--- config.mk ---
export PLATFORM = ihp-sg13g2
export DESIGN_NAME = ahb_decoder_mux
export DESIGN_NICKNAME = d
export VERILOG_FILES = /design/src/rtl/ahb_dec_pkg.sv /design/src/rtl/ahb_default_slave.sv /design/src/rtl/ahb_decoder_mux.sv
export SDC_FILE = /design/constraint.sdc
export NUM_CORES = 1
export LEC_CHECK = 0
export ABC_AREA = 0
export BUFFER_PORTS_ARGS = -buffer_cell sg13g2_buf_2
export CAP_MARGIN = 20
export CORE_ASPECT_RATIO = 1.25
export CORE_UTILIZATION = 32
export CTS_CLUSTER_DIAMETER = 80
export CTS_CLUSTER_SIZE = 4
export DETAILED_ROUTE_END_ITERATION = 10
export PLACE_DENSITY = 0.78
export SLEW_MARGIN = 30
export SYNTH_ARGS = -nofsm -noshare
export SYNTH_HDL_FRONTEND = slang
export SYNTH_SLANG_ARGS = --single-unit
--- constraint.sdc ---
create_clock -name HCLK -period 1.3 [get_ports HCLK]
set_clock_uncertainty 0.2 [all_clocks]
set_input_delay 0.13 -clock HCLK [delete_from_list [all_inputs] [get_ports HCLK]]
set_output_delay 0.13 -clock HCLK [all_outputs]
set_load 0.1 [all_outputs]
--- src/rtl/ahb_dec_pkg.sv ---
// Shared definitions for the AHB-Lite decoder/mux and its default slave.
// Latency: n/a (constants and types only).
// Backpressure: n/a.
package ahb_dec_pkg;

    // HTRANS transfer types
    localparam logic [1:0] HTRANS_IDLE   = 2'b00;
    localparam logic [1:0] HTRANS_BUSY   = 2'b01;
    localparam logic [1:0] HTRANS_NONSEQ = 2'b10;
    localparam logic [1:0] HTRANS_SEQ    = 2'b11;

    // HRESP codes
    localparam logic HRESP_OKAY  = 1'b0;
    localparam logic HRESP_ERROR = 1'b1;

    // Default-slave state
    typedef enum logic [1:0] {
        DS_IDLE = 2'd0,
        DS_ERR1 = 2'd1,
        DS_ERR2 = 2'd2
    } ds_state_t;

    // System memory map: five slaves decoded on HADDR[31:27].
    // Entry i lives at [i*5 +: 5]; slave 0 is region 0 (boot/ROM).
    localparam int unsigned DEF_NUM_SLV   = 5;
    localparam int unsigned DEF_DEC_BITS  = 5;
    localparam int unsigned DEF_REMAP_SLV = 3;
    localparam logic [DEF_NUM_SLV*DEF_DEC_BITS-1:0] DEF_SLV_MATCH =
        {5'b01010, 5'b01000, 5'b00110, 5'b00100, 5'b00000};

endpackage

--- src/rtl/ahb_default_slave.sv ---
// AHB-Lite default slave: two-cycle ERROR for NONSEQ/SEQ to unmapped space,
// zero-wait OKAY otherwise. Latency: response starts the edge after capture.
// Backpressure: inserts one wait state (ERR1) per error; honours hready.
// Ports: clk/reset (sync, active-high); hready = muxed bus ready;
//   hsel_default/htrans = address phase; hreadyout_d/hresp_d = response.
module ahb_default_slave
    import ahb_dec_pkg::*;
(
    input  logic       clk,
    input  logic       reset,
    input  logic       hready,
    input  logic       hsel_default,
    input  logic [1:0] htrans,
    output logic       hreadyout_d,
    output logic       hresp_d
);

    ds_state_t state;
    logic      xfer;
    logic      capture;

    // Only real transfers (NONSEQ/SEQ) earn an ERROR
    assign xfer    = (htrans != HTRANS_IDLE) && (htrans != HTRANS_BUSY);
    assign capture = hready && hsel_default && xfer;

    always_ff @(posedge clk) begin
        if (reset) begin
            state <= DS_IDLE;
        end else begin
            case (state)
                DS_IDLE: state <= capture ? DS_ERR1 : DS_IDLE;
                DS_ERR1: state <= DS_ERR2;
                DS_ERR2: state <= capture ? DS_ERR1 : DS_IDLE;
                default: state <= DS_IDLE;
            endcase
        end
    end

    // ERR1 stalls with ERROR, ERR2 completes with ERROR
    assign hreadyout_d = (state != DS_ERR1);
    assign hresp_d     = (state == DS_IDLE) ? HRESP_OKAY : HRESP_ERROR;

endmodule

--- src/rtl/ahb_decoder_mux.sv ---
// AHB-Lite address decoder + slave response mux with built-in default slave.
// Latency: decode 0 cycles; response mux 0 cycles; data-phase select 1 edge.
// Backpressure: data-phase select holds while HREADY=0; HSEL keeps tracking.
// Ports: HCLK/HRESET (sync, active-high); HADDR/HTRANS/REMAP address phase;
//   HSEL/HSELDefault one-hot selects; HRDATA_S/HREADYOUT_S/HRESP_S slave
//   responses; HRDATA/HREADY/HRESP muxed back to master (HREADY to slaves).
module ahb_decoder_mux
    import ahb_dec_pkg::*;
#(
    parameter int unsigned NUM_SLV   = DEF_NUM_SLV,
    parameter int unsigned DATA_W    = 32,
    parameter int unsigned DEC_BITS  = DEF_DEC_BITS,
    parameter logic [NUM_SLV*DEC_BITS-1:0] SLV_MATCH = DEF_SLV_MATCH,
    parameter int unsigned REMAP_SLV = DEF_REMAP_SLV
) (
    input  logic                      HCLK,
    input  logic                      HRESET,
    input  logic [31:0]               HADDR,
    input  logic [1:0]                HTRANS,
    input  logic                      REMAP,
    output logic [NUM_SLV-1:0]        HSEL,
    output logic                      HSELDefault,
    input  logic [NUM_SLV*DATA_W-1:0] HRDATA_S,
    input  logic [NUM_SLV-1:0]        HREADYOUT_S,
    input  logic [NUM_SLV-1:0]        HRESP_S,
    output logic [DATA_W-1:0]         HRDATA,
    output logic                      HREADY,
    output logic                      HRESP
);

    // Default entry sits at the top bit of the data-phase select
    localparam logic [NUM_SLV:0] DSEL_DEF = {1'b1, {NUM_SLV{1'b0}}};

    logic [DEC_BITS-1:0] field;
    logic [NUM_SLV-1:0]  hsel_dec;
    logic                hit;
    logic [NUM_SLV:0]    dsel;
    logic                hreadyout_d;
    logic                hresp_d;
    logic                unused_addr;

    assign field       = HADDR[31 -: DEC_BITS];
    assign unused_addr = &{1'b0, HADDR[31-DEC_BITS:0]};

    // Address decode: lowest matching entry wins, remap overrides region 0
    always_comb begin
        hsel_dec = '0;
        hit      = 1'b0;
        for (int i = 0; i < NUM_SLV; i++) begin
            if (!hit && (SLV_MATCH[i*DEC_BITS +: DEC_BITS] == field)) begin
                hsel_dec[i] = 1'b1;
                hit         = 1'b1;
            end
        end
        if (REMAP && (field == '0)) begin
            hsel_dec            = '0;
            hsel_dec[REMAP_SLV] = 1'b1;
            hit                 = 1'b1;
        end
        HSEL        = HRESET ? '0 : hsel_dec;
        HSELDefault = HRESET | ~hit;
    end

    // Data-phase select advances only when the current data phase completes
    always_ff @(posedge HCLK) begin
        if (HRESET) begin
            dsel <= DSEL_DEF;
        end else if (HREADY) begin
            dsel <= {HSELDefault, HSEL};
        end
    end

    ahb_default_slave u_default_slave (
        .clk          (HCLK),
        .reset        (HRESET),
        .hready       (HREADY),
        .hsel_default (HSELDefault),
        .htrans       (HTRANS),
        .hreadyout_d  (hreadyout_d),
        .hresp_d      (hresp_d)
    );

    // Response mux; dsel is one-hot so at most one branch fires
    always_comb begin
        HRDATA = '0;
        HREADY = 1'b0;
        HRESP  = HRESP_OKAY;
        if (dsel[NUM_SLV]) begin
            HREADY = hreadyout_d;
            HRESP  = hresp_d;
        end
        for (int i = 0; i < NUM_SLV; i++) begin
            if (dsel[i]) begin
                HRDATA = HRDATA_S[i*DATA_W +: DATA_W];
                HREADY = HREADYOUT_S[i];
                HRESP  = HRESP_S[i];
            end
        end
    end

endmodule

--- ihp-sg13g2_excerpts/config.mk ---
# Some lines of ihp-sg13g2/config.mk
# A value set with ?= is a default, which the design's own settings replace.
export DONT_USE_CELLS += \
sg13g2_lgcp_1 \
sg13g2_sighold \
sg13g2_slgcp_1 \
sg13g2_dfrbp_2
export MIN_ROUTING_LAYER    ?= Metal2
export MAX_ROUTING_LAYER    ?= Metal5
--- ihp-sg13g2_excerpts/tech.lef ---
# Some lines of ihp-sg13g2/lef/sg13g2_tech.lef
LAYER Metal1
  TYPE ROUTING ;
  DIRECTION HORIZONTAL ;
  PITCH 0.42 ;
  WIDTH 0.16 ;
END Metal1
LAYER Metal2
  TYPE ROUTING ;
  DIRECTION VERTICAL ;
  PITCH 0.48 ;
  WIDTH 0.20 ;
END Metal2
LAYER Metal3
  TYPE ROUTING ;
  DIRECTION HORIZONTAL ;
  PITCH 0.42 ;
  WIDTH 0.20 ;
END Metal3
LAYER Metal4
  TYPE ROUTING ;
  DIRECTION VERTICAL ;
  PITCH 0.48 ;
  WIDTH 0.20 ;
END Metal4
LAYER Metal5
  TYPE ROUTING ;
  DIRECTION HORIZONTAL ;
  PITCH 0.42 ;
  WIDTH 0.20 ;
END Metal5
# Some lines of ihp-sg13g2/lef/sg13g2_stdcell.lef
SITE CoreSite
  CLASS CORE ;
  SIZE 0.48 BY 3.78 ;
END CoreSite
--- ihp-sg13g2_excerpts/setRC.tcl ---
# Some lines of ihp-sg13g2/setRC.tcl
# Resistance in kohm and capacitance in pF, per um of wire. Final timing uses extracted values instead.
set_layer_rc -layer Metal2 -resistance 2.53519E-03 -capacitance 1.69121E-04
set_layer_rc -layer Metal3 -resistance 1.54329E-03 -capacitance 1.82832E-04
set_layer_rc -layer Metal4 -resistance 6.31424E-04 -capacitance 1.66454E-04
set_layer_rc -layer Metal5 -resistance 6.84051E-04 -capacitance 8.57431E-05
set_wire_rc -signal -resistance 2.07259E-03 -capacitance 1.73072E-04
set_wire_rc -clock -resistance 2.48603E-03 -capacitance 1.44812E-04
--- ihp-sg13g2_excerpts/cells.lib ---
/* Parts of the Liberty data used for synthesis and timing (excerpt, values as in the source). It
   holds, for a selection of cell families, the type with the most instances after synthesis (run
   1). It also covers part of the worst setup path after synthesis (run 1). Some of that path's arcs
   have their delay table, in full. Further tables are examples, with their first few index points
   only. Everything else is left out. */
/* ihp-sg13g2/lib/sg13g2_stdcell_typ_1p20V_25C.lib */
library (sg13g2_stdcell_typ_1p20V_25C) {
  delay_model : table_lookup;
  capacitive_load_unit (1,pf);
  leakage_power_unit : "1pW";
  time_unit : "1ns";
  voltage_unit : "1V";
  nom_temperature : 25;
  nom_voltage : 1.2;
  operating_conditions (sg13g2_stdcell_typ_1p20V_25C) {
    process : 1;
    temperature : 25;
    voltage : 1.2;
  }
  power_lut_template (POWER_7x7ds1) {
    variable_1 : input_transition_time;
    variable_2 : total_output_net_capacitance;
  }
  lu_table_template (TIMING_DELAY_7x7ds1) {
    variable_1 : input_net_transition;
    variable_2 : total_output_net_capacitance;
  }
  cell (sg13g2_a221oi_1) {
    area : 14.5152;
    cell_leakage_power : 157.856;
    pin (Y) {
      direction : "output";
      function : "!((A1*A2)+(B1*B2)+C1)";
      max_capacitance : 0.3;
      internal_power () {
        related_pin : "C1";
        rise_power (POWER_7x7ds1) {
          index_1 ("0.0186, 0.0966");
          index_2 ("0.001, 0.0234");
          values ( \
            "0.00379407, 0.00411218", \
            "0.0036482, 0.00386888" \
          );
        }
      }
    }
    pin (A1) {
      direction : "input";
      capacitance : 0.00296655;
    }
    pin (A2) {
      direction : "input";
      capacitance : 0.00300247;
    }
    pin (B1) {
      direction : "input";
      capacitance : 0.00292453;
    }
    pin (B2) {
      direction : "input";
      capacitance : 0.00302059;
    }
    pin (C1) {
      direction : "input";
      capacitance : 0.0028559;
    }
  }
  cell (sg13g2_nand2_1) {
    area : 7.2576;
    cell_leakage_power : 81.2456;
    pin (Y) {
      direction : "output";
      function : "!(A*B)";
      max_capacitance : 0.3;
    }
    pin (A) {
      direction : "input";
      capacitance : 0.00288593;
    }
    pin (B) {
      direction : "input";
      capacitance : 0.00297812;
    }
  }
  cell (sg13g2_nor2b_1) {
    area : 9.072;
    cell_leakage_power : 130.258;
    pin (Y) {
      direction : "output";
      function : "!(A+!B_N)";
      max_capacitance : 0.3;
    }
    pin (A) {
      direction : "input";
      capacitance : 0.00292348;
    }
    pin (B_N) {
      direction : "input";
      capacitance : 0.00226593;
    }
  }
  cell (sg13g2_nor4_1) {
    area : 10.8864;
    pin (Y) {
      direction : "output";
      function : "!(A+B+C+D)";
      max_capacitance : 0.3;
      timing () {
        related_pin : "C";
        timing_sense : negative_unate;
        timing_type : combinational;
        cell_rise (TIMING_DELAY_7x7ds1) {
          index_1 ("0.0186, 0.0966, 0.174, 0.3294, 0.6408, 1.263, 2.5074");
          index_2 ("0.001, 0.0234, 0.039, 0.0648, 0.108, 0.18, 0.3");
          values ( \
            "0.0976314, 0.364548, 0.54786, 0.850522, 1.35733, 2.20188, 3.60953", \
            "0.121566, 0.390387, 0.574334, 0.877756, 1.38513, 2.22972, 3.63807", \
            "0.138547, 0.414868, 0.598958, 0.902999, 1.41077, 2.25563, 3.66303", \
            "0.163263, 0.464243, 0.65016, 0.954189, 1.46602, 2.3075, 3.71508", \
            "0.196513, 0.553397, 0.750414, 1.06015, 1.56927, 2.41505, 3.82401", \
            "0.248166, 0.692321, 0.918785, 1.25439, 1.78005, 2.62844, 4.03674", \
            "0.331906, 0.897811, 1.17703, 1.5711, 2.1554, 3.04668, 4.46944" \
          );
        }
      }
    }
    pin (A) {
      direction : "input";
      capacitance : 0.00298675;
    }
    pin (B) {
      direction : "input";
      capacitance : 0.003003;
    }
    pin (C) {
      direction : "input";
      capacitance : 0.00297233;
    }
    pin (D) {
      direction : "input";
      capacitance : 0.00283259;
    }
  }
  cell (sg13g2_o21ai_1) {
    area : 9.072;
    cell_leakage_power : 126.64;
    pin (Y) {
      direction : "output";
      function : "!((A1+A2)*B1)";
      max_capacitance : 0.3;
    }
    pin (A1) {
      direction : "input";
      capacitance : 0.00337155;
    }
    pin (A2) {
      direction : "input";
      capacitance : 0.0033406;
    }
    pin (B1) {
      direction : "input";
      capacitance : 0.00320963;
    }
  }
  cell (sg13g2_or3_1) {
    area : 12.7008;
    pin (X) {
      direction : "output";
      function : "(A+B+C)";
      max_capacitance : 0.3;
      timing () {
        related_pin : "C";
        timing_sense : positive_unate;
        timing_type : combinational;
        cell_fall (TIMING_DELAY_7x7ds1) {
          index_1 ("0.0186, 0.0966, 0.174, 0.3294, 0.6408, 1.263, 2.5074");
          index_2 ("0.001, 0.0234, 0.039, 0.0648, 0.108, 0.18, 0.3");
          values ( \
            "0.11264, 0.18736, 0.225768, 0.284654, 0.381402, 0.541525, 0.807811", \
            "0.141305, 0.216676, 0.254781, 0.314059, 0.410709, 0.570823, 0.837259", \
            "0.164365, 0.241043, 0.27962, 0.339115, 0.436031, 0.596188, 0.862563", \
            "0.199386, 0.278259, 0.316905, 0.37684, 0.474305, 0.634851, 0.901166", \
            "0.247848, 0.333104, 0.372336, 0.432446, 0.529649, 0.690653, 0.957826", \
            "0.310212, 0.407046, 0.448191, 0.509213, 0.606431, 0.766258, 1.0334", \
            "0.393843, 0.510343, 0.555991, 0.619816, 0.718433, 0.879112, 1.14576" \
          );
        }
      }
    }
    pin (A) {
      direction : "input";
      capacitance : 0.00259423;
    }
    pin (B) {
      direction : "input";
      capacitance : 0.00252763;
    }
    pin (C) {
      direction : "input";
      capacitance : 0.00240308;
    }
  }
}
Use of the excerpt's cells after synthesis (run 1)
{ "synth_cells_by_type": {"columns": ["cell", "n", "area_um2"], "rows": [
  ["nor2b_1", 38, 344.7],
  ["a221oi_1", 35, 508.0],
  ["nand2_1", 35, 254.0],
  ["o21ai_1", 33, 299.4],
  ["nor4_1", 3, 32.7],
  ["or3_1", 1, 12.7],
  ["types not in the excerpt (17)", 137, 1596.7],
  ["all cells", 282, 3048.2]
]} }

Cell delays on the worst setup path before layout (run 1)
OpenSTA, ideal clock, no wires.
{ "synth_path_start": {"kind": "input port to flip-flop", "input_arrival_ns": 0.1300} }
{ "synth_arcs": {"columns": ["cell", "arc", "edge_in_out", "input_transition_ns", "fanout", "load_cap_pF", "cell_delay_ns", "t_out_ns"], "rows": [
  ["buf_1", "A -> X", "fall -> fall", 0.0000, 10, 0.0278, 0.1095, 0.2395],
  ["or3_1", "C -> X", "fall -> fall", 0.0927, 3, 0.0084, 0.1649, 0.4044],
  ["nor4_1", "C -> Y", "fall -> rise", 0.0509, 2, 0.1029, 1.3093, 1.7137],
  ["mux2_1", "A1 -> X", "rise -> rise", 1.7194, 1, 0.0014, 0.2863, 2.0000]
]} }
{ "synth_path_end": {"t_arrival_ns": 2.0000, "required_ns": 0.9640, "slack_ns": -1.0360} }

==> results of run 1 <==
==> repair_timing <==
| action | CTS | global route |
|---|---|---|
| hold endpoints to repair | 2 | 0 |
| hold buffers | 2 | 0 |
| setup buffers | 9 | 5 |
| endpoints found under the setup margin | 40 | 41 |
| resized for setup | 21 | 14 |
| pin swaps | 12 | 10 |
==> placed cells by master (no fill, tap or decap), drive strengths merged <==
master / netlist / routed
tiehi: 1 / 8
nor4: 3 / 3
o21ai: 33 / 33
nor3: 34 / 34
dfrbpq: 8 / 8
nor2: 3 / 3
mux2: 5 / 5
nand3: 2 / 2
nand2: 35 / 35
nor2b: 39 / 39
or2: 3 / 3
a21oi: 36 / 36
a221oi: 35 / 35
or3: 1 / 1
inv: 4 / 4
dlygate4sd3: 0 / 2
buf: 33 / 325
and4: 3 / 3
a21o: 3 / 3
nand2b: 1 / 1
==> cells by family after synthesis <==
kind of cell | count (synthesis) | share of synthesized area [%]
AOI/OAI and AO/OA | 107 | 38.6
buffers and inverters | 37 | 9.70
DFF | 8 | 12.9
muxes | 5 | 2.98
other | 1 | 0.238
and+or+nand+nor | 124 | 35.6
==> routing by layer <==
layer | GRT usage [%] | vias to the layer above | share of wire (%)
Metal5 | 0 | - | 0.057
Metal4 | 0.782 | 4 | 6.8
Metal3 | 15.4 | 156 | 37
Metal2 | 32.3 | 1454 | 56
Metal1 | - | 1652 | -
==> worst register-to-register path: cells and delay by family, from the launching register on <==
| family | cells | stage delay, ns |
|---|---|---|
| flip-flops | 1 | 0.19 |
| multiplexers | 1 | 0.16 |
| buffers and inverters | 2 | 0.24 |
| AND/OR/NAND/NOR | 1 | 0.15 |
| AO/OA/AOI/OAI | 3 | 0.34 |
==> metrics by stage <==
step                hold WS, ns  setup TNS [ns]
floorplan                0.0330          -17.18
global placement         0.0873           -1.25
detailed placement       0.0967           -4.93
CTS                     0.00858           -8.56
global route            0.00973          -12.61
finish                   0.0195           -8.93
==> sequential cells by signal (all words and copies together), names as in the netlist <==
name and count:
dsel 6, u_default_slave.state 2
==> power by group through the flow <==
stage / clock network, mW / logic, mW / registers, mW
2_1_floorplan: 0 / 0.282 / 0.344
3_3_place_gp: 0 / 0.714 / 0.345
3_5_place_dp: 0 / 0.732 / 0.345
4_1_cts: 0.143 / 0.756 / 0.343
5_1_grt: 0.158 / 0.799 / 0.343
6_report: 0.139 / 0.764 / 0.342
==> area by class of cell <==
type	count	area share [%]
repair buffers	324	60.1
clock buffers	3	0.585
inverters	4	0.292
multi-input cells	236	33.0
tie cells	8	0.780
flip-flops and latches	8	5.31
==> final timing paths <==
check | startpoint | endpoint | slack [ns] | cells after the start
hold / removal | HRESET | u_default_slave.state[0] | 0.02 | 3
hold reg to reg | u_default_slave.state[0] | u_default_slave.state[1] | 0.11 | 2
setup reg to reg | dsel[0] | dsel[2] | -0.10 | 7
setup / recovery | dsel[0] | HRESP | -0.29 | 8
==> metrics.md, run 1 <==
| Metric | Value |
|---|---|
| Ant diodes | `0` |
| Area leader, netlist | `a221oi_1` |
| Post-synth top area share | `16.7%` |
| Leak | `216 nW` |
| Number of hold violations in the final report | `0` |
| CP Capture Type | `output port` |
| Syn Area/Cell | `10.8 sq um` |
| Type of the worst setup path | `reg -> out` |
| CP Cell Sequence | `nor2b_2, buf_1, a221oi_1, a221oi_1, a21oi_1, o21ai_1, buf_2, buf_16` |
| Initial antenna violation count | `0` |
| Vias in the first global route | `3210` |
| Sw frac | `32.8%` |
| Antenna-violating nets left | `0` |
| Synth Instances | `282` |
| Core box area | `9200 sq um` |
| Rel. slew slack | `91.2%` |
| DRT iter0 DRCs | `295` |
| Root buffer cell | `buf_4` |
| Critical Path RT | `0.97 ns` |
| Metal4 WL | `1070 um` |
| CTS max path bufs | `2` |
| # nets final | `792` |
| Setup slack after layout | `-0.288 ns` |
| FMAX | `630 MHz` |
| Max Cap Viol | `0` |
| N_taps | `0` |
| Htree depth | `1` |
| Metal3 wire length | `5820 um` |
| CTS tree | `built` |
| GP Congestion | `0.612` |
| Minimum clock period | `1.59 ns` |
| Vias per cell | `5.60` |
| P_int | `836 uW` |
| TritonCTS Buffers | `3` |
| I/O pins | `247` |
| Placed cells | `568` |
| Period utilization | `122%` |
| Failing checks | `negative setup slack` |
| Worst EP arrival | `1.26 ns` |
| Cell Rows | `28` |
| Count leader, synth | `nor2b_1` |
| Switch Pwr | `408 uW` |
| Clock Sink Count | `8` |
| Delay-heaviest family, CP | `compound AO/OA/AOI/OAI gates` |
| Sequential cell area | `396 sq um` |
| Number of port buffers | `218` |
| Dpl ws | `-0.246 ns` |
| Multi-input gate area | `2450 sq um` |
| # fillers | `382` |
| Unique cell type count in the Yosys netlist | `23` |
| GRT Resource Usage Total | `11.7%` |
| P&R area growth vs syn | `144%` |
| Placed Area | `7080 sq um` |
| CP startpoint kind | `flop` |
| Crit-path max FO | `4` |
| Design Power | `1.24 mW` |
| Yosys reg bits | `8` |
| Unrepaired setup endpoints after global routing | `yes` |
| DRT Wirelength | `15700 um` |
| Worst slew pin tran | `0.220 ns` |
| Sequential group share of total power | `27.5%` |
| Post-DP HPWL | `13800 um` |
| Metal2 Wirelength | `8830 um` |
| Initial Util | `33.1%` |
| Share of cells above drive strength 1 | `52.8%` |
| Max VDD drop | `9.68 mV` |
| Final setup fails | `40` |
| Vias | `3266` |
| CP bufs+invs | `3` |
| Layout Cells excl Fill | `583` |
| CP most frequent cell | `a221oi_1` |
| Outcome | `finished with violations` |
| Largest net degree at the start of global routing | `9` |
| Worst skew pair latency | `0.16 ns` |
| Max-fanout violation count | `0` |
| Max incr delay on CP | `0.19 ns` |
| Cell Pwr Density | `167 nW/um^2` |
| Initial DRT Pass Iterations | `5` |
| End-of-flow core utilization | `81.0%` |
| Design area | `7450 sq um` |
| Clock Power Share | `11.1%` |
| Final-report max-slew violation count | `0` |
| Die Area | `17600 sq um` |
| Gate power share | `61.3%` |
| Register area share after synthesis | `12.9%` |
| Commonest cells post-synth | `nor2b_1, a21oi_1, a221oi_1, nand2_1, nor3_1` |
| Width of the die | `122 um` |
| DRC Markers | `0` |
| Die Ht | `144 um` |
| First-pass GRT wire length | `23200 um` |
| Avg WL per Cell | `27.0 um` |
| Largest cells by area after synthesis | `a221oi_1, dfrbpq_1, nor2b_1` |
| Slowest-stage cell, CP | `dfrbpq_1` |
| Synthesized area | `3050 sq um` |
| Dominant synthesized flop cell | `dfrbpq_1` |
| Clock slew at reported path FFs | `0.04 ns` |
| Yosys warning total | `1` |
| GR Overflow Total | `0` |
| Hold crit path type | `in -> reg` |
Power figures use the tool's default switching activity.
==> run 2: changes to the inputs <==
- PLACE_DENSITY: 0.78 -> 0.86
==> run 2 against run 1 <==
  * Count of clock-buffer cells in the layout stayed put
  * The flow still finishes with violations (negative setup slack)
  * First-iteration DRC count is 21% higher
  * Critical endpoint is now HRDATA[23]
  * Non-clock buffer count decreased by 10
==> metrics.md, run 2 (same netlist as run 1, synthesis figures left out) <==
| Metric | Value |
|---|---|
| Outcome | `finished with violations` |
| Failing checks | `negative setup slack` |
| CP startpoint kind | `flop` |
| Cell Rows | `28` |
| Avg WL per Cell | `28.1 um` |
| Delay-heaviest family, CP | `compound AO/OA/AOI/OAI gates` |
| Worst r2r dst | `dsel[1]` |
| Cell Pwr Density | `169 nW/um^2` |
| Metal4 WL | `1350 um` |
| Share of cells above drive strength 1 | `53.2%` |
| Final setup fails | `40` |
| Hold Path End | `dsel[1]` |
| Crit-path max FO | `7` |
| WHS | `0.0620 ns` |
| Most frequent cells in the layout | `buf_2, nor2b_1, nand2_1, a221oi_1, buf_16` |
| Final-report max-slew violation count | `0` |
| Worst r2r path cells | `8` |
| Minimum clock period | `1.61 ns` |
| Die Ht | `144 um` |
| Commonest non-fill, non-tap cell in the layout | `buf_2` |
| DRT Wirelength | `16100 um` |
| Worst reg-to-reg setup slack | `-0.06 ns` |
| CTS max path bufs | `2` |
| GRT Resource Usage Total | `11.5%` |
| Worst slew pin tran | `0.235 ns` |
| CP Cell Sequence | `nor2b_2, buf_8, buf_8, a221oi_1, nor3_2, a21oi_2, o21ai_1, buf_16` |
| P&R area growth vs syn | `140%` |
| Period utilization | `124%` |
| Hold crit path type | `in -> reg` |
| Max Cap Viol | `0` |
| CP most frequent cell | `buf_8` |
| Initial antenna violation count | `0` |
| GR Overflow Total | `0` |
| First-pass GRT wire length | `22600 um` |
| FMAX | `620 MHz` |
| N_taps | `0` |
| Type of the worst setup path | `reg -> out` |
| Largest Register | `dsel` |
| Antenna-violating nets left | `0` |
| Vias in the first global route | `3101` |
| I/O pins | `247` |
| WHS Path Cells | `3` |
| Max reg flops | `6` |
| Placed Area | `7070 sq um` |
| Vias | `3352` |
| Width of the die | `122 um` |
| CTS tree | `built` |
| Die Area | `17600 sq um` |
| Root buffer cell | `buf_4` |
| Ant diodes | `0` |
| # nets final | `782` |
| TritonCTS Buffers | `3` |
| Metal3 wire length | `6130 um` |
| Largest regs | `dsel (6), u_default_slave.state (2)` |
| Max incr delay on CP | `0.21 ns` |
| Number of port buffers | `218` |
| Slowest-stage cell, CP | `o21ai_1` |
| Core box area | `9200 sq um` |
| Unrepaired setup endpoints after global routing | `yes` |
| Metal2 Wirelength | `8620 um` |
| CP bufs+invs | `3` |
| Initial Util | `33.1%` |
| Critical Path RT | `0.97 ns` |
| DRT iter0 DRCs | `357` |
| Post-DP HPWL | `13800 um` |
| Setup slack after layout | `-0.313 ns` |
| Initial DRT Pass Iterations | `7` |
| Rel. slew slack | `90.6%` |
| Max VDD drop | `1.61 mV` |
| Clock slew at reported path FFs | `0.03 ns` |
| Vias per cell | `5.85` |
| Number of hold violations in the final report | `0` |
| GP Congestion | `0.595` |
| Design area | `7330 sq um` |
| Worst EP arrival | `1.28 ns` |
| CP Capture Type | `output port` |
| Leak | `225 nW` |
| # fillers | `366` |
| Worst skew pair latency | `0.16 ns` |
| Worst r2r src | `dsel[1]` |
| Largest net degree at the start of global routing | `9` |
| Worst hold path startpoint | `HADDR[28]` |
| Htree depth | `1` |
| Clock Sink Count | `8` |
| DRC Markers | `0` |
| Max-fanout violation count | `0` |
==> run 2: cell types whose count changed in the layout (fill, tap and decap cells not counted), sizes merged <==
| cell | before | now |
|---|---|---|
| buf | 325 | 316 |
| dlygate4sd3 | 2 | 1 |
==> run 2: power breakdown <==
group          switching [mW]  internal, mW  total (mW)
Clock                  0.0482        0.0841       0.132
Combinational           0.354         0.413       0.767
Sequential            0.00386         0.339       0.343
==> run 2: cell type report <==
cell class                 instances  area (sq um)  area share, %
clock buffer                       3          43.5          0.594
inverter                           4          21.8          0.297
multi-input combinational        236          2480           33.8
sequential                         8           394           5.37
tie                                8          58.1          0.792
timing repair buffer             314          4330           59.1
==> run 2: repair_timing <==
action	4_1_cts	5_1_grt
cloned	0	0
endpoints found under the setup margin	40	41
pin swaps	16	13
gates resized for setup	10	15
hold buffers	1	0
hold endpoints to repair	1	0
setup buffers	5	1
==> run 2: metrics by stage <==
stage               setup TNS, ns  setup slack (ns)  power, mW  util (%)  instances
detailed placement          -3.01            -0.149       1.08      76.9        564
global placement            -1.28           -0.0986       1.06      76.9        564
floorplan                  -17.18            -0.476      0.625         -        289
CTS                         -8.96            -0.315       1.23      78.7        573
global route               -12.46            -0.426       1.28      79.7        573
finish                      -8.59            -0.313       1.24      79.7        573
==> run 2: metal layers <==
layer	up-vias	track usage, %	share of wire (%)
Metal4	0	0.530	8.4
Metal1	1626	-	-
Metal3	200	15.1	38
Metal2	1526	31.7	54
Metal5	-	0	0
==> run 2: worst max path at each step <==
stage               startpoint         end  slack, ns  cells past startpoint
detailed placement     dsel[0]  HRDATA[29]      -0.15                      8
CTS                    dsel[0]  HRDATA[23]      -0.31                      8
global placement       dsel[0]  HRDATA[29]       -0.1                      8
global route           dsel[0]  HRDATA[23]      -0.43                      8
floorplan              dsel[1]  HRDATA[10]      -0.48                      8
finish                 dsel[0]  HRDATA[23]      -0.31                      8
==> run 2: worst min-delay path, stage by stage <==
cell and delay [ns]:
buf_2 0.08, nor4_2 0.05, mux2_1 0.12
